File: src/rtl/clock_div_multi_if.sv
// Control/status bundle for the multi-channel clock-enable generator.
// The slave modport is the divider block; the master side drives enables and divisor loads.
interface clock_div_multi_if #(
  parameter int unsigned CH  = 4,
  parameter int unsigned W   = 25,
  parameter int unsigned CHW = 2
);
  logic [CH-1:0]  en;
  logic           load;
  logic [CHW-1:0] load_ch;
  logic [W-1:0]   load_div;
  logic [CH-1:0]  tick;
  logic [CH-1:0]  sq;

  modport master (
    output en,
    output load,
    output load_ch,
    output load_div,
    input  tick,
    input  sq
  );

  modport slave (
    input  en,
    input  load,
    input  load_ch,
    input  load_div,
    output tick,
    output sq
  );
endinterface

File: src/rtl/clock_div_multi.sv
// Multi-channel programmable clock-enable generator.
// Each channel divides the master clock (or, when cascaded, the previous channel's terminal
// count) by a run-time loadable divisor and emits a one-cycle tick plus a near-50% square wave.
module clock_div_multi #(
  parameter int unsigned CH      = 4,
  parameter int unsigned W       = 25,
  parameter int unsigned CHW     = 2,
  parameter int unsigned DEF_DIV = 25175000,
  parameter int unsigned CASCADE = 0
) (
  input  logic              i_mclk,
  input  logic              i_nrst,
  clock_div_multi_if.slave  bus
);

  logic [W-1:0]  r_div [CH];
  logic [W-1:0]  r_cnt [CH];
  logic [CH-1:0] r_tick;
  logic [CH-1:0] r_sq;

  logic [W-1:0]  w_d       [CH];
  logic [W-1:0]  w_h       [CH];
  logic [W-1:0]  w_cnt_nxt [CH];
  logic [CH-1:0] w_adv;
  logic [CH-1:0] w_tc;
  logic [CH-1:0] w_load_hit;

  // Per-channel effective divisor, advance qualifier and terminal count. The carry walks the
  // chain in channel order so a cascaded tick propagates through every stage in one cycle.
  always_comb begin
    logic v_carry;
    v_carry = 1'b1;
    for (int i = 0; i < CH; i++) begin
      w_d[i]        = (r_div[i] == '0) ? W'(1) : r_div[i];
      w_h[i]        = w_d[i] >> 1;
      w_cnt_nxt[i]  = (r_cnt[i] == w_d[i] - W'(1)) ? '0 : r_cnt[i] + W'(1);
      // Out-of-range load_ch never matches any channel, so such a load is a no-op.
      w_load_hit[i] = bus.load && (int'(bus.load_ch) == i);
      w_adv[i]      = bus.en[i] & ((CASCADE != 0) ? v_carry : 1'b1);
      // A load on this channel masks its terminal count, including toward the next stage.
      w_tc[i]       = w_adv[i] & (r_cnt[i] == w_d[i] - W'(1)) & ~w_load_hit[i];
      v_carry       = w_tc[i];
    end
  end

  // Divisor/counter state and registered tick/square outputs; a load overrides counting.
  always_ff @(posedge i_mclk or negedge i_nrst) begin
    if (!i_nrst) begin
      for (int i = 0; i < CH; i++) begin
        r_div[i] <= W'(DEF_DIV);
        r_cnt[i] <= '0;
      end
      r_tick <= '0;
      r_sq   <= '0;
    end else begin
      for (int i = 0; i < CH; i++) begin
        if (w_load_hit[i]) begin
          r_div[i]  <= bus.load_div;
          r_cnt[i]  <= '0;
          r_tick[i] <= 1'b0;
          r_sq[i]   <= 1'b0;
        end else if (w_adv[i]) begin
          r_cnt[i]  <= w_cnt_nxt[i];
          r_sq[i]   <= (w_cnt_nxt[i] < w_h[i]);
          r_tick[i] <= w_tc[i];
        end else begin
          r_tick[i] <= 1'b0;
        end
      end
    end
  end

  assign bus.tick = r_tick;
  assign bus.sq   = r_sq;

endmodule

File: src/flat_wrapper.sv
// flat-port wrapper written by rule: the top's interface ports become plain ports
module clock_div_multi_flat 
#(
  parameter int unsigned CH      = 4,
  parameter int unsigned W       = 25,
  parameter int unsigned CHW     = 2,
  parameter int unsigned DEF_DIV = 25175000,
  parameter int unsigned CASCADE = 0
)
  (i_mclk, i_nrst, bus_en, bus_load, bus_load_ch, bus_load_div, bus_tick, bus_sq);
  clock_div_multi_if #(.CH(CH), .W(W), .CHW(CHW)) bus_i ();
  input  logic i_mclk;
  input  logic i_nrst;
  input wire logic [$bits(bus_i.en)-1:0] bus_en;
  input wire logic [$bits(bus_i.load)-1:0] bus_load;
  input wire logic [$bits(bus_i.load_ch)-1:0] bus_load_ch;
  input wire logic [$bits(bus_i.load_div)-1:0] bus_load_div;
  output wire logic [$bits(bus_i.tick)-1:0] bus_tick;
  output wire logic [$bits(bus_i.sq)-1:0] bus_sq;
  assign bus_i.en = bus_en;
  assign bus_i.load = bus_load;
  assign bus_i.load_ch = bus_load_ch;
  assign bus_i.load_div = bus_load_div;
  assign bus_tick = bus_i.tick;
  assign bus_sq = bus_i.sq;
  clock_div_multi #(.CH(CH), .W(W), .CHW(CHW), .DEF_DIV(DEF_DIV), .CASCADE(CASCADE)) u_core (.i_mclk(i_mclk), .i_nrst(i_nrst), .bus(bus_i));
endmodule
File: config.mk
export PLATFORM = ihp-sg13g2
export DESIGN_NAME = clock_div_multi_flat
export DESIGN_NICKNAME = d
export VERILOG_FILES = /design/src/rtl/clock_div_multi_if.sv /design/src/rtl/clock_div_multi.sv /design/src/flat_wrapper.sv
export SDC_FILE = /design/constraint.sdc
export NUM_CORES = 1
export LEC_CHECK = 0
export BUFFER_PORTS_ARGS = -buffer_cell sg13g2_buf_1
export CORE_MARGIN = 20
export CORE_UTILIZATION = 23
export CTS_BUF_LIST = sg13g2_buf_4 sg13g2_buf_8 sg13g2_buf_16
export DETAILED_ROUTE_END_ITERATION = 12
export PLACE_DENSITY = 0.42
export SYNTH_ARGS = -nofsm -noshare
export SYNTH_HDL_FRONTEND = slang
export SYNTH_SLANG_ARGS = --single-unit
File: constraint.sdc
create_clock -name i_mclk -period 5.9 [get_ports i_mclk]
set_input_delay 0.59 -clock i_mclk [delete_from_list [all_inputs] [get_ports i_mclk]]
set_output_delay 0.59 -clock i_mclk [all_outputs]
set_load 0.005 [all_outputs]
### Word level (Yosys, flattened, before mapping)

Index checks and enable logic that the tools add are counted.

| operators by class | value |
|---|---|
| add/sub/neg operators | 8 |
| magnitude comparators | 4 |
| equality and inequality tests | 7 |
| muxes and demuxes | 32 |
| bitwise logic cells | 12 |
| reductions and logical operators | 13 |

Operator list:

| cell | number |
|---|---|
| $mux W25 | 16 |
| $add A25 B1 Y25 const B | 4 |
| $eq A25 B25 Y1 | 4 |
| $logic_not A25 Y1 | 4 |
| $lt A25 B24 Y1 | 4 |
| $sub A25 B1 Y25 const B | 4 |
| $mux W1 | 16 |
| $and A1 B1 Y1 | 8 |
| $reduce_bool A2 Y1 | 4 |
| $eq A2 B2 Y1 const B | 2 |
| $logic_and A1 B1 Y1 | 4 |
| $not A1 Y1 | 4 |
| $eq A2 B1 Y1 const B | 1 |
| $logic_not A2 Y1 | 1 |

| storage, ports and cells | value |
|---|---|
| bits in registers | 208 |
| bits of input ports | 34 |
| output and inout port bits | 8 |
| logic and storage cells | 89 |

### Logic depth before layout (Yosys ltp)

Gate-level depths: netlist of the first run.

| logic depth | value |
|---|---|
| depth in word-level cells | 8 |
| gate-level depth with buffers | 20 |
| gate-level depth less buffers | 12 |

### Worst setup path after synthesis of the first run

Ideal clock, no wire load.

| timing | value |
|---|---|
| path kind | reg2reg |
| start | reg u_core.r_div[77] (netlist name) |
| end | reg u_core.r_sq[0], in the netlist u_core.bus.sq[0] |
| library setup time | 0.138 ns |
| arrival time | 2.177 ns |
| required time | 5.762 ns |
| path slack | 3.585 ns |
| cell stages (with the launch flop) | 17 |
| buffers on the path | 4 |
| period minus slack after synthesis | 2.315 ns |
| cell sequence | dfrbpq_1 -> buf_4 -> or2_1 -> buf_4 -> or4_1 -> buf_1 -> nor4_2 -> mux2_1 -> a221oi_1 -> nand4_1 -> or4_1 -> buf_8 -> a221oi_1 -> o21ai_1 -> a22oi_1 -> o21ai_1 -> a221oi_1 |

| on the way | value |
|---|---|
| cells in the longest elaborated chain, start to end | 8 |

RTL lines:

| item | line | source |
|---|---|---|
| start, declared | clock_div_multi.sv:16 | `logic [W-1:0] r_div [CH];` |
| start signal, assigned by index | clock_div_multi.sv:50 | `r_div[i] <= W'(DEF_DIV);` |
| start signal, assigned by index | clock_div_multi.sv:58 | `r_div[i] <= bus.load_div;` |
| $logic_not A25 Y1 | clock_div_multi.sv:34 | `w_d[i] = (r_div[i] == '0) ? W'(1) : r_div[i];` |
| $mux W25 (*) | clock_div_multi.sv:34 |  |
| $sub A25 B1 Y25 | clock_div_multi.sv:36 | `w_cnt_nxt[i] = (r_cnt[i] == w_d[i] - W'(1)) ? '0 : r_cnt[i] + W'(1);` |
| $eq A25 B25 Y1 | clock_div_multi.sv:36 |  |
| $mux W25 | clock_div_multi.sv:36 |  |
| $lt A25 B24 Y1 (*) | clock_div_multi.sv:64 | `r_sq[i] <= (w_cnt_nxt[i] < w_h[i]);` |
| $mux W1 (*) | clock_div_multi.sv:62 | `end else if (w_adv[i]) begin` |
| $mux W1 (*) | clock_div_multi.sv:57 | `if (w_load_hit[i]) begin` |
| end signal, assigned by index | clock_div_multi.sv:64 |  |
| end, declared | clock_div_multi.sv:19 | `logic [CH-1:0] r_sq;` |

Mark *: on every way between the ends. The rest lies on a longest branch, timed or not. The select of a mux whose other input is x is not followed.
A chain may end at the register's enable or synchronous reset.

### Final worst setup path of the first run

| timing | value |
|---|---|
| start | reg u_core.r_div[4] (netlist name) |
| end | reg u_core.r_cnt[15] (netlist name) |

| on the way | value |
|---|---|
| cells in the longest elaborated chain, start to end | 7 |

RTL lines:

| item | line | source |
|---|---|---|
| $logic_not A25 Y1 | clock_div_multi.sv:34 |  |
| $mux W25 (*) | clock_div_multi.sv:34 |  |
| $sub A25 B1 Y25 (*) | clock_div_multi.sv:36 |  |
| $eq A25 B25 Y1 (*) | clock_div_multi.sv:36 |  |
| $mux W25 (*) | clock_div_multi.sv:36 |  |
| $mux W25 (*) | clock_div_multi.sv:62 |  |
| $mux W25 (*) | clock_div_multi.sv:57 |  |
| end signal, assigned by index | clock_div_multi.sv:63 | `r_cnt[i] <= w_cnt_nxt[i];` |
| end, declared | clock_div_multi.sv:17 | `logic [W-1:0] r_cnt [CH];` |

Marks and branches as above.

==> flow_metrics.env, run 1 <==
export IMPL_status="completed"
export IMPL_grt_metal2_usage_pct=14.2
export IMPL_clkSinkCount=208
export IMPL_rr_worst_depth=14
export IMPL_synth_top_area_share_pct=28.6
export IMPL_clockRootBuffer="buf_16"
export IMPL_die_y_um=434
export IMPL_fin_skew_ns=0.00740
export IMPL_synth_seq_cells=208
export IMPL_finalPower_mw=4.33
export IMPL_start_util_pct=23.3
export IMPL_die_area_sq_um=188000
export IMPL_synthTopCellsByCount="305 x o21ai_1, 258 x nand2_1, 227 x buf_1"
export IMPL_clk_latency_ns=0.28
export IMPL_hold_viol=0
export IMPL_grt_start_max_net_pins=9
export IMPL_grt_pass1_vias=19100
export IMPL_netlist_area_sq_um=35600
export IMPL_slew_violations=0
export IMPL_start_kind="flip-flop"
export IMPL_port_buffers=41
export IMPL_antenna_found_initial=0
export IMPL_gp_congestion=0.487
export IMPL_whs_ns=0.289
export IMPL_clk_pin_slew_ns=0.03
export IMPL_grt_busiest_layer="Metal2"
export IMPL_drv_fanout=0
export IMPL_num_io_pins=42
export IMPL_grt_pass1_wl_mm=139
export IMPL_metal4_usage_pct=0.0840
export IMPL_core_sq_um=153000
export IMPL_yosys_warnings=1
export IMPL_yosys_area_top_type="dfrbpq_1"
export IMPL_vias=18600
export IMPL_cts_setup_buffers=0
export IMPL_leakagePower_nw=7460
export IMPL_setup_viol=0
export IMPL_clock_fmax_mhz=286
export IMPL_ys_seq_area_share_pct=28.6
export IMPL_holdBufCountCts=0
export IMPL_drive_above_1_share_pct=2.40
export IMPL_synth_distinct_cells=36
export IMPL_clockBufferDepth=3
export IMPL_fin_nets=2664
export IMPL_end_kind="flip-flop"
export IMPL_min_path_cells=2
export IMPL_synth_most_common_cell="o21ai_1"
export IMPL_core_rowCount=103
export IMPL_drt_vias_per_instance=7.07
export IMPL_max_cap_violations=0
export IMPL_tns_ns=0
export IMPL_hold_class="flip-flop to flip-flop"
export IMPL_netlist_top_cells_area="dfrbpq_1 29%, o21ai_1 7.8%, nand2_1 5.3%"
export IMPL_numCtsBuffers=31
export IMPL_worstSetupPathType="flip-flop to flip-flop"
export IMPL_required_ns=6.05
export IMPL_timing_slew_headroom_pct=63.8
export IMPL_arrival_ns=3.65
export IMPL_htreeDepth=2
export IMPL_synth_flop_cell="dfrbpq_1"
export IMPL_synth_nets=2809
export IMPL_critPathMaxFanout=8
export IMPL_fin_crit_ns=3.50
export IMPL_grtUsagemetal3_pct=11.0
export IMPL_final_antenna_net_count=0
export IMPL_n_antenna_cell=0
export IMPL_p_per_area_nw_per_um2=123
export IMPL_cts_resized=0
export IMPL_syn_to_final_growth_pct=-1.65
export IMPL_drc=0
export IMPL_avgSynthCellArea_sq_um=12.8
export IMPL_wl_per_cell_um=35.2
export IMPL_taps=0
export IMPL_drt_wl_total_mm=92.6
export IMPL_initialDrtViolationCount=1037
export IMPL_finalCritPeriodShare_pct=59.4
export IMPL_first_pass_iters=5
export IMPL_worst_slew_pin_slew_ns=0.907
export IMPL_cts_tree="done"
export IMPL_detailed_place_hpwl_mm=73.2
export IMPL_ir_drop_uv=3880
export IMPL_die_w_um=434
export IMPL_grt_ovfl_total=0
export IMPL_grtUsageTotal_pct=6.25
export IMPL_syn_inst=2775
export IMPL_rsz0062_at_grt="no"
kinds of logic after synthesis:
| kind of cell | share of synthesized area (%) |
|---|---|
| flip-flops | 28.6 |
| AND/OR/NAND/NOR | 30.8 |
| AO/OA/AOI/OAI | 17.7 |
| buffers and inverters | 12.3 |
| multiplexers | 3.42 |
| XOR/XNOR | 7.25 |
stage by stage:
stage	utilization, %	cells	instance area, sq um	setup slack (ns)
after floorplan	-	2775	35600	3.58
after global placement	21.9	2597	33500	2.54
after detailed placement	21.9	2597	33500	2.44
after CTS	22.9	2630	35000	2.42
after global routing	22.9	2630	35000	2.04
final	22.9	2630	35000	2.40
area by class of cell:
| cell class | count | area [sq um] |
|---|---|---|
| multi-input combinational | 2044 | 21100 |
| sequential | 208 | 10200 |
| clock buffer | 33 | 1500 |
| fill | 10900 | 118000 |
| inverter | 123 | 670 |
| timing repair buffer | 222 | 1610 |
cells in the final DEF, fill, tap and decap left out, types with 64 or more instances in the layout:
cell type,n
dfrbpq_1,208
xnor2_1,118
nand4_1,99
o21ai_1,305
nand2_1,258
a22oi_1,71
mux2_1,65
nand3_1,80
nor2_1,173
buf_1,222
inv_1,123
nor3_1,95
nand2b_1,64
a21oi_1,152
a21o_1,66
routing by layer:
metal	wire [um]	part of all wire [%]
Metal2	45800	49
Metal3	45100	49
Metal4	1680	1.8
Metal5	8	0.0086
where the power goes:
group / internal (mW) / total, mW / switching (mW)
registers: 2.08 / 2.24 / 0.159
clock network: 0.814 / 1.30 / 0.483
logic: 0.305 / 0.782 / 0.477
total: 3.20 / 4.33 / 1.12
registers in the layout (all words and copies together) (netlist names):
| register | flops |
|---|---|
| u_core.r_cnt | 100 |
| u_core.r_div | 100 |
| u_core.bus.sq | 4 |
| u_core.bus.tick | 4 |
final timing paths:
kind / from / end / slack [ns]
worst max-delay path: u_core.r_div[4] / u_core.r_cnt[15] / 2.40
min in group asynchronous: i_nrst / u_core.r_div[42] / 0.84
worst max register to register: u_core.r_div[4] / u_core.r_cnt[15] / 2.40
max in group asynchronous: i_nrst / u_core.r_cnt[22] / 3.85
worst min-delay path: u_core.r_div[84] / u_core.r_div[84] / 0.29
worst min register to register: u_core.r_div[84] / u_core.r_div[84] / 0.29
worst max-delay path, cell delays in order (launching register included):
cell,delay [ns]
dfrbpq_1,0.26
nand2_1,0.15
nor4_1,0.55
nand4_1,0.57
and4_1,0.20
o21ai_1,0.12
nand3_1,0.15
nor4_2,0.45
nor2_2,0.20
nand2_1,0.08
buf_1,0.21
buf_1,0.21
nor2_1,0.08
o21ai_1,0.10
o21ai_1,0.06
Power figures use the tool's default switching activity.
==> run 2: changes to the inputs <==
- ABC_AREA: not set -> 1
- PLACE_DENSITY: 0.42 -> 0.43
- clock period: 5.9 -> 3.18 ns (I/O delays scaled with it)
==> run 2 against run 1 <==
Against the previous run: the run now ends with setup timing unresolved; worst setup slack worse by 2.4 ns; clock power is 82% higher; maximum frequency is 8.6% higher; via count is 15% lower; critical path type unchanged.
==> flow_metrics.env, run 2 <==
export IMPL_placed_area_sq_um=30700
export IMPL_status="complete, but fails checks"
export IMPL_largest_registers="u_core.r_cnt: 100 flops, u_core.r_div: 100 flops"
export IMPL_clockBufferDepth=3
export IMPL_initialDrtViolationCount=723
export IMPL_netlist_area_sq_um=29900
export IMPL_slew_violations=0
export IMPL_synth_most_common_cell="nand2_1"
export IMPL_critPathTopFamily="simple AND/OR/NAND/NOR gates"
export IMPL_critPathMaxFanout=8
export IMPL_first_pass_iters=4
export IMPL_avgSynthCellArea_sq_um=12.2
export IMPL_taps=0
export IMPL_mostFrequentLayoutCell="nand2_1"
export IMPL_hold_class="input port to flip-flop"
export IMPL_timing_slew_headroom_pct=80.6
export IMPL_rr_worst_depth=34
export IMPL_netlist_top_cells_area="dfrbpq_1 34%, nand2_1 17%, o21ai_1 6.7%"
export IMPL_grtUsageTotal_pct=5.71
export IMPL_clk_pin_slew_ns=0.03
export IMPL_drt_vias_per_instance=5.67
export IMPL_final_antenna_net_count=0
export IMPL_start_util_pct=23.4
export IMPL_grt_pass1_wl_mm=109
export IMPL_drv_fanout=0
export IMPL_grt_ovfl_total=0
export IMPL_n_fill_cell=9095
export IMPL_rsz0062_at_grt="yes"
export IMPL_violations="setup timing"
export IMPL_fin_nets=2824
export IMPL_syn_to_final_growth_pct=12.0
export IMPL_die_area_sq_um=160000
export IMPL_slowest_stage="dfrbpq_1"
export IMPL_fin_area_sq_um=33500
export IMPL_final_setup_worst_slack_ns=-0.0451
export IMPL_num_io_pins=42
export IMPL_clockRootBuffer="buf_16"
export IMPL_whs_ns=0.251
export IMPL_yosys_area_top_type="dfrbpq_1"
export IMPL_end_kind="flip-flop"
export IMPL_fin_crit_ns=3.23
export IMPL_p_per_area_nw_per_um2=241
export IMPL_gp_congestion=0.486
export IMPL_required_ns=3.32
export IMPL_syn_inst=2443
export IMPL_synth_distinct_cells=35
export IMPL_die_y_um=400
export IMPL_max_stage_delay_ns=0.19
export IMPL_regArea_sq_um=10200
export IMPL_leakagePower_nw=5990
export IMPL_cts_tree="done"
export IMPL_yosys_warnings=1
export IMPL_critPathBufInv=15
export IMPL_die_w_um=400
export IMPL_finalCritPeriodShare_pct=101
export IMPL_vias=15800
export IMPL_fin_skew_ns=0.00691
export IMPL_dp_cells=2676
export IMPL_holdBufCountCts=0
export IMPL_synth_flop_cell="dfrbpq_1"
export IMPL_max_cap_violations=0
export IMPL_synth_seq_cells=208
export IMPL_numCtsBuffers=31
export IMPL_multi_input_area_sq_um=16100
export IMPL_detailed_place_hpwl_mm=57.9
export IMPL_cpMostUsedCell="buf_1"
export IMPL_drt_wl_total_mm=71.1
export IMPL_grt_pass1_vias=16200
export IMPL_synth_top_area_share_pct=34.1
export IMPL_layoutNonFillerInstCount=2790
export IMPL_n_antenna_cell=0
export IMPL_port_buffers=41
export IMPL_mostFrequentLayoutCells="630 x nand2_1, 480 x buf_1, 234 x inv_1"
export IMPL_core_rowCount=94
export IMPL_arrival_ns=3.37
export IMPL_ir_drop_uv=6500
export IMPL_min_path_cells=3
export IMPL_drc=0
export IMPL_core_sq_um=128000
export IMPL_clkSinkCount=208
export IMPL_worst_slew_pin_slew_ns=0.485
export IMPL_cp_depth=34
export IMPL_start_kind="flip-flop"
export IMPL_hold_viol=0
export IMPL_synthTopCellsByCount="682 x nand2_1, 241 x inv_1, 220 x o21ai_1"
export IMPL_clock_fmax_mhz=310
export IMPL_setup_viol=1
export IMPL_htreeDepth=2
export IMPL_wl_per_cell_um=25.5
export IMPL_ys_seq_area_share_pct=34.1
export IMPL_grt_start_max_net_pins=9
export IMPL_synth_nets=2477
export IMPL_drive_above_1_share_pct=11.6
export IMPL_antenna_found_initial=1
export IMPL_worstSetupPathType="flip-flop to flip-flop"
export IMPL_clk_latency_ns=0.27
## run 2: changes by cell type in the layout (fill, tap and decap cells not counted), sizes merged, moves of 51 or more
| cell | before | now |
|---|---|---|
| nand2 | 259 | 730 |
| buf | 255 | 558 |
| inv | 123 | 259 |
| o21ai | 305 | 220 |
| a21oi | 152 | 81 |
| nand4 | 99 | 31 |
| nor4 | 75 | 9 |
| a21o | 66 | 1 |
| mux2 | 65 | 0 |
| nand3 | 80 | 145 |
| nor2 | 180 | 235 |
| nor3 | 103 | 50 |
| or2 | 56 | 5 |
## run 2: tightest hold or removal path, delay by kind of cell
| kind | cells | cell delay [ns] |
|---|---|---|
| compound gates | 1 | 0.04 |
| buf+inv | 1 | 0.07 |
| simple gates | 1 | 0.04 |
## run 2: through the flow
| stage | util (%) | setup slack, ns | power [mW] | TNS, ns |
|---|---|---|---|---|
| floorplan | - | 0.272 | 5.26 | 0 |
| global placement | 24.0 | -0.123 | 5.63 | -0.202 |
| detailed placement | 24.0 | -0.131 | 5.64 | -0.267 |
| CTS | 25.4 | 0.000265 | 8.03 | 0 |
| global route | 26.2 | -0.328 | 8.44 | -1.46 |
| finish | 26.2 | -0.0451 | 8.06 | -0.0451 |
## run 2: area by class of cell
| cell class | instances | share of cell area, % |
|---|---|---|
| Multi-Input combinational cell | 1765 | 48.1 |
| Sequential cell | 208 | 30.5 |
| Clock buffer | 33 | 4.47 |
| Inverter | 259 | 4.37 |
| Timing Repair Buffer | 525 | 12.5 |
## run 2: final timing paths
path / from / endpoint / slack [ns]
hold reg to reg: u_core.r_cnt[35] / u_core.r_cnt[35] / 0.29
hold / removal: bus_load_div[22] / u_core.r_div[47] / 0.25
max in group asynchronous: i_nrst / u_core.r_div[77] / 1.66
setup reg to reg: u_core.r_div[28] / u_core.r_cnt[34] / -0.05
min in group asynchronous: i_nrst / u_core.r_div[46] / 0.65
setup / recovery: u_core.r_div[28] / u_core.r_cnt[34] / -0.05
## run 2: where the power goes
part	internal (mW)	total, mW	switching [mW]
sequential	3.88	4.01	0.126
combinational	0.659	1.69	1.03
clock	1.51	2.37	0.852
total	6.05	8.06	2.01
## run 2: layer usage
metal | vias to the layer above | wire, um | GRT usage, %
Metal1 | 8491 | - | -
Metal2 | 7132 | 36800 | 13.3
Metal3 | 195 | 32800 | 9.74
Metal4 | 2 | 1470 | 0.155
Metal5 | - | 14 | 0
## run 2: cell families (layout without fill, tap and decap cells)
group                     after synthesis  after routing  share of synthesized area [%]
AOI/OAI and AO/OA                     330            330                           10.3
xor gates and xnor gates              140            140                           6.80
buffers and inverters                 470            817                           13.4
DFF                                   208            208                           34.1
and+or+nand+nor                      1295           1295                           35.5
## run 2: repair_timing
| item | in CTS | in global routing |
|---|---|---|
| gates resized for setup | 8 | 140 |
| hold endpoints to repair | 0 | 0 |
| pin swaps | 12 | 71 |
| setup buffers | 24 | 61 |
| setup endpoints to repair | 4 | 9 |
